This design was run with modified .lib files in place of the original ASAP7 PDK's. Gate delays, capacitances and power were changed (see the excerpt below), so these are not the results of the original ASAP7. The PDK's .lef, .gds and wire RC files are unchanged.

==> config.mk <==
export PLATFORM = asap7
export DESIGN_NAME = fetch_unit
export DESIGN_NICKNAME = d
export VERILOG_FILES = /design/src/rtl/fetch_unit.sv
export SDC_FILE = /design/constraint.sdc
export NUM_CORES = 1
export LEC_CHECK = 0
export ABC_AREA = 1
export BUFFER_PORTS_ARGS = -buffer_cell BUFx2_ASAP7_75t_R
export CAP_MARGIN = 20
export CORE_MARGIN = 2.5
export CORE_UTILIZATION = 57
export CORNER = TC
export DETAILED_ROUTE_END_ITERATION = 16
export PLACE_DENSITY = 0.92
export SLEW_MARGIN = 0
export SYNTH_ARGS = -nofsm -noshare
export SYNTH_HDL_FRONTEND = slang
export SYNTH_SLANG_ARGS = --single-unit
export TC_NLDM_LIB_FILES = /design/modified/asap7sc7p5t_AO_RVT_TT_nldm_211120.lib /design/modified/asap7sc7p5t_INVBUF_RVT_TT_nldm_220122.lib /design/modified/asap7sc7p5t_OA_RVT_TT_nldm_211120.lib /design/modified/asap7sc7p5t_SIMPLE_RVT_TT_nldm_211120.lib /design/modified/asap7sc7p5t_SEQ_RVT_TT_nldm_220123.lib
==> constraint.sdc <==
# times in ps, capacitances in fF
create_clock -name clk -period 167 [get_ports clk]
set_clock_uncertainty 5 [all_clocks]
set_input_delay 0 -clock clk [delete_from_list [all_inputs] [get_ports clk]]
set_output_delay 0 -clock clk [all_outputs]
set_load 3 [all_outputs]
==> src/rtl/fetch_unit.sv <==
// fetch_unit: holds the PC, fetches 16-bit words over a req/ack handshake and
// feeds decode from a 2-entry {pc, word} queue; supports redirect flush and HALT stop.
module fetch_unit #(
    parameter int                ADDR_W   = 8,
    parameter logic [ADDR_W-1:0] RESET_PC = '0,
    parameter logic [3:0]        HALT_OP  = 4'hF
) (
    input  logic              clk,
    input  logic              reset,
    output logic              imem_req,
    output logic [ADDR_W-1:0] imem_addr,
    input  logic              imem_ack,
    input  logic [15:0]       imem_rdata,
    input  logic              redirect_valid,
    input  logic [ADDR_W-1:0] redirect_pc,
    output logic              instr_valid,
    output logic [15:0]       instr,
    output logic [ADDR_W-1:0] instr_pc,
    input  logic              instr_ready,
    output logic              halted
);
    typedef enum logic [1:0] {IDLE, RUN, HALTED} state_t;

    state_t              state_q, state_d;
    logic [ADDR_W-1:0]   pc_q, pc_d;
    logic [1:0]          cnt_q, cnt_d, wr_idx;
    logic [ADDR_W+15:0]  q0_q, q0_d, q1_q, q1_d, ent;
    logic                req_q, req_d, halted_q, halted_d;
    logic                xfer, pop;

    assign xfer   = req_q && imem_ack;
    assign pop    = (cnt_q != 2'd0) && instr_ready;
    assign ent    = {pc_q, imem_rdata};
    assign wr_idx = cnt_q - {1'b0, pop};

    always_comb begin
        pc_d    = pc_q;
        cnt_d   = cnt_q;
        q0_d    = q0_q;
        q1_d    = q1_q;
        state_d = state_q;
        if (redirect_valid) begin
            pc_d    = redirect_pc;
            cnt_d   = 2'd0;
            state_d = IDLE;
        end else begin
            if (pop) q0_d = q1_q;
            if (xfer) begin
                pc_d = pc_q + 1'b1;
                if (wr_idx == 2'd0) q0_d = ent;
                else q1_d = ent;
            end
            cnt_d   = cnt_q + {1'b0, xfer} - {1'b0, pop};
            state_d = (state_q == IDLE) ? RUN :
                      (state_q == RUN && xfer && imem_rdata[15:12] == HALT_OP) ? HALTED : state_q;
        end
        // request drops in the same cycle the queue fills
        req_d    = (state_d == RUN) && (cnt_d != 2'd2);
        halted_d = (state_d == HALTED);
    end

    always_ff @(posedge clk or posedge reset) begin
        if (reset) begin
            state_q  <= IDLE;
            pc_q     <= RESET_PC;
            cnt_q    <= 2'd0;
            q0_q     <= '0;
            q1_q     <= '0;
            req_q    <= 1'b0;
            halted_q <= 1'b0;
        end else begin
            state_q  <= state_d;
            pc_q     <= pc_d;
            cnt_q    <= cnt_d;
            q0_q     <= q0_d;
            q1_q     <= q1_d;
            req_q    <= req_d;
            halted_q <= halted_d;
        end
    end

    assign imem_req    = req_q;
    assign imem_addr   = pc_q;
    assign instr_valid = (cnt_q != 2'd0);
    assign instr       = q0_q[15:0];
    assign instr_pc    = q0_q[ADDR_W+15:16];
    assign halted      = halted_q;
endmodule

==> asap7_excerpts/config.mk <==
# Excerpt of asap7/config.mk
# The design's config.mk overrides what is set with ?=.
export DONT_USE_CELLS          = *x1p*_ASAP7* *xp*_ASAP7*
export DONT_USE_CELLS          += SDF* ICG*
export PLACE_DENSITY ?= 0.60
export MIN_ROUTING_LAYER       ?= M2
export MIN_CLK_ROUTING_LAYER   ?= M4
export MAX_ROUTING_LAYER       ?= M7
==> asap7_excerpts/tech.lef <==
# Excerpt of asap7/lef/asap7_tech_1x_201209.lef
LAYER M1
  TYPE ROUTING ;
  DIRECTION VERTICAL ;
  PITCH 0.036 ;
  WIDTH 0.018 ;
END M1
LAYER M2
  TYPE ROUTING ;
  DIRECTION HORIZONTAL ;
  WIDTH 0.018 ;
  PITCH 0.045 0.036 ;
END M2
LAYER M3
  TYPE ROUTING ;
  DIRECTION VERTICAL ;
  PITCH 0.036 ;
  WIDTH 0.018 ;
END M3
LAYER M4
  TYPE ROUTING ;
  DIRECTION HORIZONTAL ;
  PITCH 0.048 ;
  WIDTH 0.024 ;
END M4
LAYER M5
  TYPE ROUTING ;
  DIRECTION VERTICAL ;
  PITCH 0.048 ;
  WIDTH 0.024 ;
END M5
LAYER M6
  TYPE ROUTING ;
  DIRECTION HORIZONTAL ;
  PITCH 0.064 ;
  WIDTH 0.032 ;
END M6
LAYER M7
  TYPE ROUTING ;
  DIRECTION VERTICAL ;
  PITCH 0.064 ;
  WIDTH 0.032 ;
  TYPE ROUTING ;
  DIRECTION VERTICAL ;
END M7
# Excerpt of asap7/lef/asap7sc7p5t_28_R_1x_220121a.lef
SITE asap7sc7p5t
  CLASS CORE ;
  SIZE 0.054 BY 0.270 ;
END asap7sc7p5t
==> asap7_excerpts/setRC.tcl <==
# Excerpt of asap7/setRC.tcl
# kohm/um and fF/um, for estimates until the routed wires are extracted.
set_layer_rc -layer M2 -resistance 4.62311E-02 -capacitance 1.84542E-01
set_layer_rc -layer M3 -resistance 3.63251E-02 -capacitance 1.53955E-01
set_layer_rc -layer M4 -resistance 2.03083E-02 -capacitance 1.89434E-01
set_layer_rc -layer M5 -resistance 1.93005E-02 -capacitance 1.71593E-01
set_layer_rc -layer M6 -resistance 1.18619E-02 -capacitance 1.76146E-01
set_layer_rc -layer M7 -resistance 1.25311E-02 -capacitance 1.47030E-01
set_wire_rc -signal -resistance 3.23151E-02 -capacitance 1.73323E-01
set_wire_rc -clock -resistance 5.13971E-02 -capacitance 1.44549E-01
==> asap7_excerpts/modified/cells.lib <==
/* modified .lib: these are not the original PDK's values */
/* Excerpt of the modified library that the flow read. It holds, for a selection of cell families,
   the type with the most instances after synthesis of the first run. Some cells of the worst setup
   path after synthesis of the first run are included. Delay tables are given for some arcs of that
   path, cut to the rows and columns near its slews and loads. The other tables are samples, cut to
   their first index points. Units and nominal conditions, the same in each file, are given once.
   Everything else is left out. */
/* /design/modified/asap7sc7p5t_AO_RVT_TT_nldm_211120.lib (modified) */
library (asap7sc7p5t_AO_RVT_TT_nldm_211120) {
  delay_model : table_lookup;
  capacitive_load_unit (1,ff);
  leakage_power_unit : "1pW";
  time_unit : "1ps";
  voltage_unit : "1V";
  nom_voltage : 0.7;
  lu_table_template (delay_template_7x7_x1) {
    variable_1 : input_net_transition;
    variable_2 : total_output_net_capacitance;
  }
  cell (AOI21x1_ASAP7_75t_R) {
    area : 0.11664;
    leakage_power () {
      value : 142.194;
    }
    pin (Y) {
      direction : output;
      function : "(!A1 * !B) + (!A2 * !B)";
      timing () {
        related_pin : "A1";
        timing_sense : negative_unate;
        timing_type : combinational;
        cell_rise (delay_template_7x7_x1) {
          index_1 ("5, 10, 20");
          index_2 ("0.36, 0.72, 1.44");
          values ( \
            "5.67455, 6.73577, 8.77487", \
            "6.54072, 7.59186, 9.64316", \
            "7.83309, 9.09848, 11.378" \
          );
        }
      }
    }
    pin (A1) {
      direction : input;
      capacitance : 1.12365;
    }
    pin (A2) {
      direction : input;
      capacitance : 0.972922;
    }
    pin (B) {
      direction : input;
      capacitance : 1.14571;
    }
  }
}
/* /design/modified/asap7sc7p5t_INVBUF_RVT_TT_nldm_220122.lib (modified) */
library (asap7sc7p5t_INVBUF_RVT_TT_nldm_211120) {
  lu_table_template (delay_template_7x7_x1) {
    variable_1 : input_net_transition;
    variable_2 : total_output_net_capacitance;
  }
  cell (BUFx2_ASAP7_75t_R) {
    area : 0.0729;
    leakage_power () {
      value : 140.519;
    }
    pin (Y) {
      direction : output;
      function : "A";
    }
    pin (A) {
      direction : input;
      capacitance : 0.427423;
    }
  }
  cell (BUFx3_ASAP7_75t_R) {
    area : 0.08748;
    pin (Y) {
      direction : output;
      function : "A";
      timing () {
        related_pin : "A";
        timing_sense : positive_unate;
        timing_type : combinational;
        cell_rise (delay_template_7x7_x1) {
          index_1 ("10, 20");
          index_2 ("2.88, 5.76, 11.52");
          values ( \
            "14.2373, 17.3169, 23.0728", \
            "16.6225, 19.6815, 25.3757" \
          );
        }
      }
    }
    pin (A) {
      direction : input;
      capacitance : 0.503672;
    }
  }
  cell (INVx1_ASAP7_75t_R) {
    area : 0.04374;
    leakage_power () {
      value : 46.5545;
    }
    pin (Y) {
      direction : output;
      function : "!A";
    }
    pin (A) {
      direction : input;
      capacitance : 0.576533;
    }
  }
  cell (INVx2_ASAP7_75t_R) {
    area : 0.05832;
    pin (Y) {
      direction : output;
      function : "!A";
      timing () {
        related_pin : "A";
        timing_sense : negative_unate;
        timing_type : combinational;
        cell_fall (delay_template_7x7_x1) {
          index_1 ("10, 20, 40");
          index_2 ("2.88, 5.76, 11.52");
          values ( \
            "7.08435, 10.4466, 17.1964", \
            "9.34373, 13.0368, 19.749", \
            "12.4378, 17.4467, 25.0294" \
          );
        }
      }
    }
    pin (A) {
      direction : input;
      capacitance : 1.10931;
    }
  }
}
/* /design/modified/asap7sc7p5t_OA_RVT_TT_nldm_211120.lib (modified) */
library (asap7sc7p5t_OA_RVT_TT_nldm_211120) {
  lu_table_template (delay_template_7x7_x1) {
    variable_1 : input_net_transition;
    variable_2 : total_output_net_capacitance;
  }
  cell (OA21x2_ASAP7_75t_R) {
    area : 0.10206;
    leakage_power () {
      value : 197.382;
    }
    pin (Y) {
      direction : output;
      function : "(A1 * B) + (A2 * B)";
      timing () {
        related_pin : "A2";
        timing_sense : positive_unate;
        timing_type : combinational;
        cell_rise (delay_template_7x7_x1) {
          index_1 ("10, 20");
          index_2 ("1.44, 2.88");
          values ( \
            "18.4455, 21.5315", \
            "21.0685, 24.1827" \
          );
        }
      }
    }
    pin (A1) {
      direction : input;
      capacitance : 0.521403;
    }
    pin (A2) {
      direction : input;
      capacitance : 0.549798;
    }
    pin (B) {
      direction : input;
      capacitance : 0.538295;
    }
  }
}
/* /design/modified/asap7sc7p5t_SIMPLE_RVT_TT_nldm_211120.lib (modified) */
library (asap7sc7p5t_SIMPLE_RVT_TT_nldm_211120) {
  lu_table_template (delay_template_7x7_x1) {
    variable_1 : input_net_transition;
    variable_2 : total_output_net_capacitance;
  }
  power_lut_template (power_template_7x7_x1) {
    variable_1 : input_transition_time;
    variable_2 : total_output_net_capacitance;
  }
  cell (AND2x2_ASAP7_75t_R) {
    area : 0.08748;
    leakage_power () {
      value : 245.649;
    }
    pin (Y) {
      direction : output;
      function : "(A * B)";
      timing () {
        related_pin : "A";
        timing_sense : positive_unate;
        timing_type : combinational;
        cell_rise (delay_template_7x7_x1) {
          index_1 ("5, 10");
          index_2 ("1.44, 2.88, 5.76");
          values ( \
            "12.754, 15.1059, 19.192", \
            "13.5491, 15.8938, 19.9956" \
          );
        }
      }
    }
    pin (A) {
      direction : input;
      capacitance : 0.526825;
    }
    pin (B) {
      direction : input;
      capacitance : 0.573691;
    }
  }
  cell (NAND2x1_ASAP7_75t_R) {
    area : 0.08748;
    leakage_power () {
      value : 117.694;
    }
    pin (Y) {
      direction : output;
      function : "(!A) + (!B)";
      timing () {
        related_pin : "B";
        timing_sense : negative_unate;
        timing_type : combinational;
        cell_rise (delay_template_7x7_x1) {
          index_1 ("10, 20");
          index_2 ("1.44, 2.88, 5.76");
          values ( \
            "8.4279, 12.1871, 19.579", \
            "10.7391, 14.497, 21.8563" \
          );
        }
      }
      internal_power () {
        related_pin : "B";
        rise_power (power_template_7x7_x1) {
          index_1 ("5, 10, 20");
          index_2 ("0.72, 1.44, 2.88");
          values ( \
            "0.182261, 0.189512, 0.195384", \
            "0.175091, 0.180771, 0.187342", \
            "0.167998, 0.17232, 0.178867" \
          );
        }
      }
    }
    pin (A) {
      direction : input;
      capacitance : 0.980281;
    }
    pin (B) {
      direction : input;
      capacitance : 0.980428;
    }
  }
  cell (NOR2x1_ASAP7_75t_R) {
    area : 0.08748;
    leakage_power () {
      value : 124.735;
    }
    pin (Y) {
      direction : output;
      function : "(!A * !B)";
      timing () {
        related_pin : "B";
        timing_sense : negative_unate;
        timing_type : combinational;
        cell_fall (delay_template_7x7_x1) {
          index_1 ("10, 20, 40");
          index_2 ("2.88, 5.76");
          values ( \
            "8.88019, 13.9205", \
            "10.7282, 15.8215", \
            "14.1503, 19.6527" \
          );
        }
      }
      internal_power () {
        related_pin : "B";
        rise_power (power_template_7x7_x1) {
          index_1 ("5, 10, 20");
          index_2 ("0.72, 1.44, 2.88");
          values ( \
            "0.269136, 0.27441, 0.2782", \
            "0.260603, 0.268719, 0.27097", \
            "0.254744, 0.259069, 0.263874" \
          );
        }
      }
    }
    pin (A) {
      direction : input;
      capacitance : 0.86117;
    }
    pin (B) {
      direction : input;
      capacitance : 0.874775;
    }
  }
  cell (OR2x2_ASAP7_75t_R) {
    area : 0.08748;
    leakage_power () {
      value : 166.706;
    }
    pin (Y) {
      direction : output;
      function : "(A) + (B)";
      timing () {
        related_pin : "A";
        timing_sense : positive_unate;
        timing_type : combinational;
        cell_rise (delay_template_7x7_x1) {
          index_1 ("5, 10");
          index_2 ("1.44, 2.88");
          values ( \
            "11.0272, 13.0379", \
            "12.0786, 14.0988" \
          );
        }
      }
    }
    pin (A) {
      direction : input;
      capacitance : 0.562456;
    }
    pin (B) {
      direction : input;
      capacitance : 0.578048;
    }
  }
  cell (TIEHIx1_ASAP7_75t_R) {
    area : 0.04374;
    leakage_power () {
      value : 1.52569;
    }
    pin (H) {
      direction : output;
      function : "1";
    }
  }
  cell (XOR2x2_ASAP7_75t_R) {
    area : 0.16038;
    leakage_power () {
      value : 258.439;
    }
    pin (Y) {
      direction : output;
      function : "(A * !B) + (!A * B)";
      timing () {
        related_pin : "A";
        timing_sense : positive_unate;
        timing_type : combinational;
        when : "!B";
        cell_rise (delay_template_7x7_x1) {
          index_1 ("5, 10");
          index_2 ("1.44, 2.88");
          values ( \
            "11.1987, 13.098", \
            "11.7851, 13.6831" \
          );
        }
      }
    }
    pin (A) {
      direction : input;
      capacitance : 1.04975;
    }
    pin (B) {
      direction : input;
      capacitance : 1.10812;
    }
  }
}
/* /design/modified/asap7sc7p5t_SEQ_RVT_TT_nldm_220123.lib (modified) */
library (asap7sc7p5t_SEQ_RVT_TT_nldm_220123) {
  lu_table_template (delay_template_7x7) {
    variable_1 : input_net_transition;
    variable_2 : total_output_net_capacitance;
  }
  power_lut_template (passive_power_template_7x1) {
    variable_1 : input_transition_time;
  }
  cell (DFFASRHQNx1_ASAP7_75t_R) {
    area : 0.37908;
    leakage_power () {
      value : 421.29;
    }
    pin (QN) {
      direction : output;
      function : "IQN";
      timing () {
        related_pin : "CLK";
        timing_sense : non_unate;
        timing_type : rising_edge;
        cell_rise (delay_template_7x7) {
          index_1 ("5, 10, 20");
          index_2 ("1.44, 2.88, 5.76");
          values ( \
            "28.801, 33.1508, 40.3454", \
            "29.6798, 34.0325, 41.2276", \
            "31.3998, 35.7479, 42.9405" \
          );
        }
      }
    }
    pin (CLK) {
      direction : input;
      capacitance : 0.486044;
      internal_power () {
        when : "(!D * !RESETN * !SETN * !QN)";
        rise_power (passive_power_template_7x1) {
          index_1 ("5, 10");
          values ( \
            "0.218951, 0.216569" \
          );
        }
      }
    }
    pin (D) {
      direction : input;
      capacitance : 0.589763;
    }
    pin (RESETN) {
      direction : input;
      capacitance : 0.776779;
    }
    pin (SETN) {
      direction : input;
      capacitance : 1.13342;
    }
    ff (IQN,IQNN) {
      clear : "!SETN";
      clocked_on : "CLK";
      next_state : "!D";
      preset : "!RESETN";
    }
  }
}
Results with the modified .lib:
# Use of the excerpt's cells after synthesis of the first run
# cell count total_area_um2
set synth_cells_by_type {}
lappend synth_cells_by_type {NOR2x1 88 7.698}
lappend synth_cells_by_type {DFFASRHQNx1 62 23.503}
lappend synth_cells_by_type {NAND2x1 44 3.849}
lappend synth_cells_by_type {INVx1 42 1.837}
lappend synth_cells_by_type {OA21x2 24 2.449}
lappend synth_cells_by_type {OR2x2 16 1.400}
lappend synth_cells_by_type {AOI21x1 11 1.283}
lappend synth_cells_by_type {BUFx2 10 0.729}
lappend synth_cells_by_type {XOR2x2 8 1.283}
lappend synth_cells_by_type {BUFx3 7 0.612}
lappend synth_cells_by_type {AND2x2 6 0.525}
lappend synth_cells_by_type {INVx2 2 0.117}
lappend synth_cells_by_type {TIEHIx1 1 0.044}
lappend synth_cells_by_type {{other types (14)} 50 5.978}
lappend synth_cells_by_type {total 371 51.307}

# Slew, load and delay along the worst setup path after synthesis of the first run
# OpenSTA, ideal clock, no wires.
dict set report synth_path_start {
  path_type {reg2reg}
  launch_clk_at_ps 0.0
}
# cell arc edges input_transition_ps output_load_fF cell_delay_ps t_out_ps
set synth_path_arcs {}
lappend synth_path_arcs {DFFASRHQNx1 CLK->QN rise->rise 0.0 2.54 31.2 31.2}
lappend synth_path_arcs {INVx2 A->Y rise->fall 18.5 3.98 10.4 41.6}
lappend synth_path_arcs {NAND2x1 B->Y fall->rise 12.2 3.17 13.5 55.1}
lappend synth_path_arcs {NOR2x1 B->Y rise->fall 22.1 3.45 12.1 67.2}
lappend synth_path_arcs {NAND2x1 B->Y fall->rise 15.3 1.66 10.2 77.4}
lappend synth_path_arcs {BUFx4f A->Y rise->rise 14.5 8.84 19.1 96.5}
lappend synth_path_arcs {BUFx3 A->Y rise->rise 17.1 5.49 18.7 115.2}
lappend synth_path_arcs {OA21x2 A2->Y rise->rise 14.8 0.59 17.9 133.1}
dict set report synth_path_end {
  t_arrival_ps 133.1
  required_time_ps 152.5
  path_slack_ps 19.4
}

Results with the modified .lib:
==> parameters.txt, run 1 <==
Parameter                              Value

Timing
  Setup Total Neg Slack ... 0 ps
  RSZ-0062 raised after global routing ... no
  Achievable frequency ... 6.16 GHz
  Worst slew margin ... 0.748
  Final Hold Viols ... 0
  Post-layout minimum cycle time ... between 150 and 200 ps
  Final Slew Violations ... 0
  Worst slew pin tran ... approximately 81 ps
  Share of the clock period used by the worst path after layout ... 0.972
  Final setup violating endpoints ... 0

Worst setup path
  Critical-path cell list ... INVx2 -> NAND2x1 -> NOR2x1 -> NAND2x1 -> BUFx10 -> NAND2x1 -> OA21x2 -> BUFx2
  Cell class contributing the biggest share of worst-path delay ... simple AND/OR/NAND/NOR gates
  Worst Setup Path Type ... flip-flop to flip-flop
  Number of buffers and inverters on the critical path ... 3
  Element type at the critical path end ... flip-flop
  Delay contributed by the slowest stage of the critical path ... between 30 and 40 ps
  Maximum fanout count along the critical path ... 31
  Cell with the largest stage delay on the worst path ... DFFASRHQNx1_ASAP7_75t_R
  CP most frequent cell ... NAND2x1_ASAP7_75t_R
  Signal arrival time at the worst endpoint ... ~190 ps
  Required time of the critical path ... between 150 and 200 ps
  Startpoint type of the worst setup path ... flip-flop

Cells and area
  Util after Layout ... 0.796
  Inserted Diodes ... 0
  Number of nets in the layout ... about 620
  Fraction of final layout cells sized beyond drive strength 1 ... 0.407
  Fill cell total of the finished layout ... around 390
  Area grow syn2layout ... 33.8%

Synth
  Most frequent cells after synthesis ... 88 x NOR2x1_ASAP7_75t_R, 62 x DFFASRHQNx1_ASAP7_75t_R, 44 x NAND2x1_ASAP7_75t_R, 42 x INVx1_ASAP7_75t_R, 24 x OA21x2_ASAP7_75t_R
  Fraction of synthesized cell area taken by the top area cell type ... 0.458
  Seq/Total Area, Yosys ... 0.458
  Largest cells by area after synthesis ... DFFASRHQNx1_ASAP7_75t_R 46%, NOR2x1_ASAP7_75t_R 15%, NAND2x1_ASAP7_75t_R 7.5%
  Number of storage elements in the synthesis netlist ... 62
  Distinct cell type count of the synthesized netlist ... 27
  Post-synthesis cell area ... between 50 and 60 um2
  Synth Area per Inst ... roughly 0.14 um2
  Leading area contributor after synthesis ... DFFASRHQNx1_ASAP7_75t_R
  Dominant cell by count in the synthesized netlist ... NOR2x1_ASAP7_75t_R
  Fraction of synthesis flops using an asynchronous set or reset pin ... 1.00
  Warning count from the yosys run ... 1
  Post-synthesis cell count ... approximately 370
  Most used flip-flop cell after synthesis ... DFFASRHQNx1_ASAP7_75t_R

Drt
  Post-detailed-route wirelength per cell ... 1.72 um
  Number of optimization iterations in the first detailed-route pass ... 4
  Final ANT Viol Nets ... 0
  Final routed wirelength across all metal layers ... about 1.1 mm
  Total vias in the final route ... just under 4000
  M4 Routed Length ... about 120 um
  Starting DRC count in detailed routing ... 73
  Via-to-Cell Ratio ... 5.94
  Remaining routing DRC violations ... 0
  M3 wire length ... between 600 and 700 um
  WL M2 ... 369 um
  Top layer in use ... M5

Placement
  DP Wirelength ... ~770 um
  Count of input and output buffers ... 63
  Final GP Congestion ... 0.550

Clock tree
  CTS clock-pin slew for the worst setup and hold paths ... roughly 25 ps
  Num CTS Buffers ... 9
  Number of buffers added for setup after CTS ... 0
  Clock tree from TritonCTS ... done
  H-tree Lvls ... 3
  Clock tree root driver cell ... BUFx2_ASAP7_75t_R
  Clock network latency to the later pin of the worst-skew pair ... between 40 and 50 ps
  Clock Sink Count ... a little over 60
  Maximum count of clock buffers along a single path ... 2

GRT
  First-pass GRT wire length ... between 1.5 and 2 mm
  All-layer global routing usage ... 0.0657
  Vias in the first global route ... approximately 3800
  Largest net degree at the start of global routing ... 32
  Remaining Overflow, GRT ... 0

Power
  Sw Pwr ... between 0.6 and 0.7 mW
  Share of power burned in combinational logic ... 0.467
  Portion of total power attributed to the clock network ... 0.186
  Total power density per cell area ... between 20000 and 30000 mW/mm2
  Sequential share of power ... 0.347
  Switching share of power ... 0.363
  Worst supply voltage drop on vdd ... 10.3 mV
  Internal Power ... 1.12 mW
  Pleak ... 59.5 nW

Floorplanning
  Top-Level Pins ... 64
  Area of the placeable core ... 86.3 um2
  Die area ... around 210 um2
  Starting utilization of the core area ... 0.595
  Vertical die dimension ... 14.5 um
  Cell row count ... 34
  Die Wd ... 14.5 um

Outcome
  Outcome ... finished clean

Min path
  Class of the worst hold path ... input pin to flip-flop

Job
  Number of max-cap violations ... 0
==> metal layers <==
metal,vias up,GRT usage
M7,-,0
M6,0,0
M5,0,0.0190
M4,47,0.0307
M3,232,0.143
M2,2134,0.126
M1,1516,-
==> placed cells by master (no fill, tap or decap) <==
| cell type | instances |
|---|---|
| NAND3x1_ASAP7_75t_R | 1 |
| AND4x1_ASAP7_75t_R | 1 |
| NOR2x1_ASAP7_75t_R | 88 |
| BUFx10_ASAP7_75t_R | 4 |
| XOR2x2_ASAP7_75t_R | 8 |
| AO21x1_ASAP7_75t_R | 9 |
| OR2x2_ASAP7_75t_R | 16 |
| OR4x1_ASAP7_75t_R | 1 |
| AOI221x1_ASAP7_75t_R | 1 |
| AO221x1_ASAP7_75t_R | 2 |
| NAND2x2_ASAP7_75t_R | 2 |
| INVx4_ASAP7_75t_R | 1 |
| NOR3x1_ASAP7_75t_R | 2 |
| BUFx3_ASAP7_75t_R | 4 |
| AOI22x1_ASAP7_75t_R | 4 |
| TIEHIx1_ASAP7_75t_R | 62 |
| OAI21x1_ASAP7_75t_R | 20 |
| INVx3_ASAP7_75t_R | 2 |
| OA21x2_ASAP7_75t_R | 24 |
| INVx1_ASAP7_75t_R | 41 |
| DFFASRHQNx1_ASAP7_75t_R | 62 |
| AOI21x1_ASAP7_75t_R | 11 |
| INVx2_ASAP7_75t_R | 3 |
| AND3x1_ASAP7_75t_R | 3 |
| BUFx2_ASAP7_75t_R | 164 |
| BUFx6f_ASAP7_75t_R | 7 |
| XNOR2x2_ASAP7_75t_R | 1 |
| AND2x2_ASAP7_75t_R | 6 |
| NAND2x1_ASAP7_75t_R | 44 |
==> sequential cells by signal (all words and copies together), names as in the netlist <==
name       count
cnt_q          2
halted         1
imem_addr      8
imem_req       1
q0_q          24
q1_q          24
state_q        2
==> per-stage QoR <==
stage                     power, mW  worst slack, ps  instance area, um2  instances  hold WS [ps]
after CTS                      1.76             3.89                68.0        654        0.0199
after global placement         1.35             20.3                60.3        554          10.6
final                          1.76             4.60                68.6        662          1.96
after detailed placement       1.36             16.5                60.3        554          11.1
after global routing           1.82            0.942                68.6        662         0.706
after floorplan                1.19             19.4                54.0        432         -1.53
==> cell type report <==
type                       count  area (um2)  share of cell area
multi-input combinational    244        24.1               0.351
sequential                    62        23.5               0.342
timing repair buffer         166        12.8               0.186
tie                           62        2.71              0.0395
tap                           68        1.98              0.0289
inverter                      44        1.97              0.0287
clock buffer                  13        1.36              0.0198
clock inverter                 3       0.233             0.00340
==> final timing paths <==
path / depth (start not counted) / slack, ps / end / start
setup / recovery: 8 / 5 / q1_q[11] / imem_req
hold / removal: 7 / 2 / q0_q[10] / imem_rdata[10]
setup reg to reg: 8 / 5 / q1_q[11] / imem_req
hold reg to reg: 3 / 30 / q0_q[9] / q0_q[9]
max in group asynchronous: 6 / 90 / q1_q[7] / reset
min in group asynchronous: 5 / 12 / q1_q[3] / reset
==> worst reg2reg max path, stage by stage, from the launching register on <==
cell and delay (ps):
DFFASRHQNx1_ASAP7_75t_R 37, INVx2_ASAP7_75t_R 8, NAND2x1_ASAP7_75t_R 11, NOR2x1_ASAP7_75t_R 14, NAND2x1_ASAP7_75t_R 10, BUFx10_ASAP7_75t_R 22
NAND2x1_ASAP7_75t_R 15, OA21x2_ASAP7_75t_R 17, BUFx2_ASAP7_75t_R 12
==> cell families (layout without fill, tap and decap cells) <==
kind of cell	after synthesis	in the layout	synth area share
and+or+nand+nor	164	164	0.287
AOI/OAI and AO/OA	71	71	0.155
buffers and inverters	64	226	0.0716
DFF	62	62	0.458
xor gates and xnor gates	9	9	0.0281
other	1	62	0.000853
==> power groups by stage <==
stage	clock, mW	combinational (mW)	sequential (mW)
final	0.327	0.822	0.611
after global routing	0.344	0.861	0.620
after CTS	0.327	0.819	0.611
after detailed placement	0	0.744	0.620
after global placement	0	0.735	0.615
after floorplan	0	0.591	0.603
==> timing repair <==
action / CTS / global route
endpoints found under the setup margin: 0 / 6
resized for setup: 0 / 1
endpoints found under the hold margin: 67 / 13
hold buffers: 84 / 8
Power figures use the tool's default switching activity.
==> run 2, diff against run 1 <==
REMOVE_ABC_BUFFERS = 1   (was unset)
Results with the modified .lib:
==> parameters.txt, run 2 (same netlist as run 1, synthesis figures left out) <==
Parameter                              Value

Outcome
  Outcome ... finished clean

Clock tree
  Clock tree from TritonCTS ... done
  Maximum count of clock buffers along a single path ... 2 (unchanged)
  Clock network latency to the later pin of the worst-skew pair ... 43 ps (about the same)
  H-tree Lvls ... 3 (unchanged)
  Number of buffers added for setup after CTS ... 0 (unchanged)
  Num CTS Buffers ... 9 (unchanged)
  CTS clock-pin slew for the worst setup and hold paths ... 25 ps (about the same)
  Clock tree root driver cell ... BUFx2_ASAP7_75t_R
  Clock Sink Count ... 62 (unchanged)

Drt
  Starting DRC count in detailed routing ... 99 (+36%)
  Post-detailed-route wirelength per cell ... 1.85 um (+7.8%)
  Remaining routing DRC violations ... 0 (unchanged)
  Via-to-Cell Ratio ... 6.03 (+1.6%)
  Number of optimization iterations in the first detailed-route pass ... 4 (unchanged)
  Final ANT Viol Nets ... 0 (unchanged)
  Total vias in the final route ... 4039 (+2.8%)
  Final routed wirelength across all metal layers ... 1.24 mm (+9.1%)

Min path
  Hold Path Origin ... imem_ack
  Worst Hold Depth ... 8 (+1)
  Hold Path End ... imem_req
  Class of the worst hold path ... input pin to flip-flop

Timing
  Achievable frequency ... 6.17 GHz (+0.17%)
  Worst slew margin ... 0.781 (+0.0335)
  Final Slew Violations ... 0 (unchanged)
  Share of the clock period used by the worst path after layout ... 0.971 (-0.00168)
  Post-layout minimum cycle time ... 162 ps (-0.281 ps)
  Final Worst Setup Slack ... 4.88 ps (+0.281 ps)
  RSZ-0062 raised after global routing ... no
  Final setup violating endpoints ... 0 (unchanged)
  Worst hold slack ... 7.45 ps (+5.49 ps)
  Setup Total Neg Slack ... 0 ps (unchanged)
  Worst slew pin tran ... 70.0 ps (-10.7 ps)
  Final Hold Viols ... 0 (unchanged)

Floorplanning
  Cell row count ... 34 (unchanged)
  Top-Level Pins ... 64 (unchanged)
  Area of the placeable core ... 86.3 um2 (unchanged)
  Starting utilization of the core area ... 0.595 (unchanged)
  Die area ... 210 um2 (unchanged)
  Vertical die dimension ... 14.5 um (unchanged)
  Die Wd ... 14.5 um (unchanged)

Worst setup path
  Worst Setup Path Type ... flip-flop to flip-flop
  Reg2Reg Launch Point ... imem_req
  Cell with the largest stage delay on the worst path ... DFFASRHQNx1_ASAP7_75t_R
  Critical-path cell list ... INVx2 -> NAND2x1 -> NOR2x1 -> NAND2x1 -> BUFx6f -> NAND2x1 -> OA21x2 -> BUFx2
  Number of buffers and inverters on the critical path ... 3 (unchanged)
  Maximum fanout count along the critical path ... 24 (-23%)
  Signal arrival time at the worst endpoint ... 190 ps (about the same)
  Required time of the critical path ... 195 ps (about the same)
  FF-to-FF End ... q1_q[3]
  Startpoint type of the worst setup path ... flip-flop
  CP most frequent cell ... NAND2x1_ASAP7_75t_R
  Cell class contributing the biggest share of worst-path delay ... simple AND/OR/NAND/NOR gates
  Delay contributed by the slowest stage of the critical path ... 38 ps (about the same)
  Slack of the worst reg-to-reg path ... 5 ps (about the same)
  Path depth of the worst reg2reg path ... 8 (unchanged)
  Element type at the critical path end ... flip-flop

Cells and area
  Inserted Diodes ... 0 (unchanged)
  FF+latch area ... 23.5 um2 (unchanged)
  Finished layout cell area ... 69.6 um2 (+1.5%)
  Post-Layout Cell Count ... 670 (+1.2%)
  Commonest non-fill, non-tap cell in the layout ... BUFx2_ASAP7_75t_R
  Fraction of final layout cells sized beyond drive strength 1 ... 0.415 (+0.00787)
  Most frequent cells in the layout ... 170 x BUFx2_ASAP7_75t_R, 88 x NOR2x1_ASAP7_75t_R, 62 x DFFASRHQNx1_ASAP7_75t_R, 62 x TIEHIx1_ASAP7_75t_R, 44 x NAND2x1_ASAP7_75t_R
  Fill cell total of the finished layout ... 328 (-15%)
  Number of nets in the layout ... 626 (+1.3%)
  Area grow syn2layout ... 35.7%
  Util after Layout ... 0.807 (+0.0118)
  Multi-input gate area ... 24.1 um2 (unchanged)

Placement
  Area after DPL ... 60.4 um2 (+0.29%)
  Setup slack at placement ... 13.6 ps (-2.89 ps)
  Placed insts ... 556 (+0.36%)
  Final GP Congestion ... 0.535 (-2.7%)
  DP Wirelength ... 812 um (+4.9%)
  Count of input and output buffers ... 63 (unchanged)

Job
  Number of max-cap violations ... 0 (unchanged)

Power
  Pleak ... 60.9 nW (+2.4%)
  Total power density per cell area ... 26600 mW/mm2 (+3.5%)
  Post-layout power ... 1.85 mW (+5.1%)
  Worst supply voltage drop on vdd ... 9.01 mV (-13%)

GRT
  Remaining Overflow, GRT ... 0 (unchanged)
  All-layer global routing usage ... 0.0732 (+0.00749)
  Vias in the first global route ... 3909 (+1.8%)
  First-pass GRT wire length ... 1.98 mm (+8.1%)
  Largest net degree at the start of global routing ... 25 (-22%)
==> run 2: changes by cell type in the layout (fill, tap and decap cells not counted) <==
cell                delta
BUFx6f_ASAP7_75t_R     +1
BUFx10_ASAP7_75t_R     -3
BUFx3_ASAP7_75t_R      +3
INVx4_ASAP7_75t_R      -1
BUFx2_ASAP7_75t_R      +6
BUFx24_ASAP7_75t_R     +2
==> run 2: timing repair <==
| item | 4_1_cts | 5_1_grt |
|---|---|---|
| endpoints found under the setup margin | 0 | 0 |
| gates resized for setup | 0 | 0 |
| hold endpoints to repair | 65 | 4 |
| hold buffers | 94 | 4 |
==> run 2: worst max path at each step <==
stage / depth (start not counted) / startpoint / slack, ps / end
after floorplan: 8 / imem_req / -175 / q0_q[0]
after global placement: 6 / cnt_q[0] / 16 / q0_q[7]
after detailed placement: 6 / cnt_q[0] / 14 / q0_q[8]
after CTS: 6 / cnt_q[0] / 9 / q0_q[2]
after global routing: 6 / cnt_q[0] / 0.1 / q0_q[6]
final: 8 / imem_req / 5 / q1_q[3]
==> run 2: area by class of cell <==
| class | count | share of cell area |
|---|---|---|
| Clock buffer | 14 | 0.0274 |
| Timing Repair Buffer | 174 | 0.192 |
| Sequential cell | 62 | 0.337 |
| Clock inverter | 2 | 0.00209 |
| Tie cell | 62 | 0.0389 |
| Tap cell | 68 | 0.0285 |
| Multi-Input combinational cell | 244 | 0.346 |
| Inverter | 44 | 0.0283 |
==> run 2: power by group <==
group | switching [mW] | total (mW) | internal (mW)
sequential | 0.0913 | 0.613 | 0.521
clock | 0.168 | 0.420 | 0.252
combinational | 0.393 | 0.818 | 0.425
==> run 2: tightest hold or removal path, delay by kind of cell <==
kind | cells | cell delay [ps]
simple gates | 5 | 36
buf+inv | 3 | 28
==> run 2: per-layer routing <==
metal,global-route usage,wire length [um],vias up
M3,0.155,633,320
M2,0.144,392,2133
M5,0.0240,44,0
M6,0,0,0
M7,0,0,-
M1,-,-,1532
M4,0.0324,168,54
==> run 3, diff against run 2 <==
CORE_UTILIZATION = 59   (was 57)
CTS_BUF_LIST = BUFx2_ASAP7_75t_R   (was unset)
PLACE_DENSITY = 0.95   (was 0.92)
SETUP_SLACK_MARGIN = 40.0   (was unset)
SLEW_MARGIN = 20   (was 0)
Results with the modified .lib:
==> parameters.txt, run 3 (same netlist as run 1, synthesis figures left out) <==
Parameter                              Value

Worst setup path
  Signal arrival time at the worst endpoint ... 178 ps (-12 ps)
  Reg2Reg Launch Point ... cnt_q[0]
  Required time of the critical path ... 195 ps (about the same)
  Slack of the worst reg-to-reg path ... 17 ps (+12 ps)
  Maximum fanout count along the critical path ... 9 (-63%)
  Startpoint of the most critical setup path ... cnt_q[0]
  Worst Setup Path Type ... flip-flop to flip-flop
  Startpoint type of the worst setup path ... flip-flop
  Element type at the critical path end ... flip-flop

GRT
  Largest net degree at the start of global routing ... 52 (+110%)
  Remaining Overflow, GRT ... 0 (unchanged)
  All-layer global routing usage ... 0.0773 (+0.00412)
  Vias in the first global route ... 4044 (+3.5%)
  First-pass GRT wire length ... 2.06 mm (+4.1%)

Placement
  Final GP Congestion ... 0.526 (-1.7%)
  DP Wirelength ... 767 um (-5.6%)
  Area after DPL ... 59.6 um2 (-1.4%)
  Placed insts ... 548 (-1.4%)
  Count of input and output buffers ... 63 (unchanged)
  Setup slack at placement ... 13.9 ps (+0.275 ps)

Cells and area
  Finished layout cell area ... 72.5 um2 (+4.1%)
  Fill cell total of the finished layout ... 269 (-18%)
  Area grow syn2layout ... 41.4%
  Number of nets in the layout ... 630 (+0.64%)
  Post-Layout Cell Count ... 672 (+0.30%)
  Util after Layout ... 0.882 (+0.0742)
  Inserted Diodes ... 0 (unchanged)
  Commonest non-fill, non-tap cell in the layout ... BUFx2_ASAP7_75t_R
  Fraction of final layout cells sized beyond drive strength 1 ... 0.465 (+0.0501)
  Most frequent cells in the layout ... 157 x BUFx2_ASAP7_75t_R, 75 x NOR2x1_ASAP7_75t_R, 62 x DFFASRHQNx1_ASAP7_75t_R, 62 x TIEHIx1_ASAP7_75t_R, 38 x INVx1_ASAP7_75t_R

Drt
  Remaining routing DRC violations ... 0 (unchanged)
  Total vias in the final route ... 4303 (+6.5%)
  Final routed wirelength across all metal layers ... 1.47 mm (+19%)
  Number of optimization iterations in the first detailed-route pass ... 4 (unchanged)
  Final ANT Viol Nets ... 0 (unchanged)
  Post-detailed-route wirelength per cell ... 2.19 um (+18%)
  Starting DRC count in detailed routing ... 100 (+1.0%)
  Via-to-Cell Ratio ... 6.40 (+6.2%)

Min path
  Hold Path Origin ... redirect_pc[0]
  Class of the worst hold path ... input pin to flip-flop

Clock tree
  CTS clock-pin slew for the worst setup and hold paths ... 30 ps (+5 ps)
  Clock Sink Count ... 62 (unchanged)
  Clock tree root driver cell ... BUFx2_ASAP7_75t_R
  H-tree Lvls ... 3 (unchanged)
  Num CTS Buffers ... 9 (unchanged)
  Maximum count of clock buffers along a single path ... 2 (unchanged)
  Clock tree from TritonCTS ... done
  Clock network latency to the later pin of the worst-skew pair ... 46 ps (+3 ps)

Timing
  Setup Total Neg Slack ... 0 ps (unchanged)
  RSZ-0062 raised after global routing ... yes
  Worst slew pin tran ... 80.5 ps (+10.5 ps)
  Final Worst Setup Slack ... 17.1 ps (+12.2 ps)
  Final setup violating endpoints ... 0 (unchanged)
  Worst slew margin ... 0.749 (-0.0327)
  Share of the clock period used by the worst path after layout ... 0.897 (-0.0733)
  Post-layout minimum cycle time ... 150 ps (-12.2 ps)
  Final Hold Viols ... 0 (unchanged)
  Worst hold slack ... 3.60 ps (-3.85 ps)
  Final Slew Violations ... 0 (unchanged)
  Achievable frequency ... 6.67 GHz (+8.2%)

Floorplanning
  Cell row count ... 33 (-2.9%)
  Starting utilization of the core area ... 0.624 (+0.0288)
  Die Wd ... 14.3 um (-1.1%)
  Die area ... 205 um2 (-2.2%)
  Vertical die dimension ... 14.3 um (-1.1%)
  Area of the placeable core ... 82.3 um2 (-4.6%)
  Top-Level Pins ... 64 (unchanged)

Power
  Internal Power ... 1.07 mW (-10%)
  Portion of total power attributed to the clock network ... 0.146 (-0.081)
  Worst supply voltage drop on vdd ... 8.73 mV (-3.1%)
  Pleak ... 68.0 nW (+12%)
  Switching share of power ... 0.393 (+0.0401)
  Post-layout power ... 1.77 mW (-4.3%)
  Sequential share of power ... 0.351 (+0.020)
  Total power density per cell area ... 24400 mW/mm2 (-8.1%)
  Sw Pwr ... 0.695 mW (+6.6%)
  Share of power burned in combinational logic ... 0.502 (+0.060)

Job
  Number of max-cap violations ... 0 (unchanged)

Outcome
  Outcome ... finished clean
==> run 3: area by class of cell <==
| type | count | area, um2 | share of cell area |
|---|---|---|---|
| Multi-Input combinational cell | 244 | 25.7 | 0.354 |
| Sequential cell | 62 | 23.5 | 0.324 |
| Timing Repair Buffer | 177 | 15.4 | 0.212 |
| Tie cell | 62 | 2.71 | 0.0374 |
| Inverter | 44 | 2.04 | 0.0281 |
| Tap cell | 66 | 1.92 | 0.0265 |
| Clock buffer | 11 | 0.802 | 0.0111 |
| Clock inverter | 5 | 0.379 | 0.00523 |
| Timing Repair inverter | 1 | 0.117 | 0.00161 |
==> run 3: power groups by stage <==
| stage | clock network, mW | logic (mW) | registers, mW |
|---|---|---|---|
| after floorplan | 0 | 0.565 | 0.608 |
| after global routing | 0.272 | 0.926 | 0.629 |
| after global placement | 0 | 0.728 | 0.615 |
| after detailed placement | 0 | 0.738 | 0.619 |
| after CTS | 0.252 | 0.827 | 0.607 |
| final | 0.259 | 0.889 | 0.622 |
==> run 3: layer usage <==
metal | track usage | wire [um] | up-vias
M1 | - | - | 1540
M2 | 0.150 | 420 | 2275
M3 | 0.173 | 803 | 424
M4 | 0.0315 | 201 | 64
M5 | 0.0170 | 44 | 0
M6 | 0 | 0 | 0
M7 | 0 | 0 | -
==> run 3: worst paths after layout <==
check,end,cells after the start
setup / recovery,q1_q[8],6
hold / removal,imem_addr[0],6
setup reg to reg,q1_q[8],6
hold reg to reg,q0_q[1],3
max in group asynchronous,q1_q[16],6
min in group asynchronous,q0_q[10],6
==> run 3: worst max-delay path: stages, from the launching register on <==
cell and delay [ps]:
DFFASRHQNx1_ASAP7_75t_R 39, OAI21x1_ASAP7_75t_R 21, BUFx6f_ASAP7_75t_R 16, NAND2x2_ASAP7_75t_R 9
BUFx6f_ASAP7_75t_R 18, NAND2x1_ASAP7_75t_R 8, OA21x2_ASAP7_75t_R 18
==> run 3: repair_timing <==
action	in CTS	in global routing
gates resized for setup	34	41
endpoints found under the hold margin	57	1
pin swaps	3	9
cloned	5	3
endpoints found under the setup margin	50	64
hold buffers	85	1
setup buffers	8	6
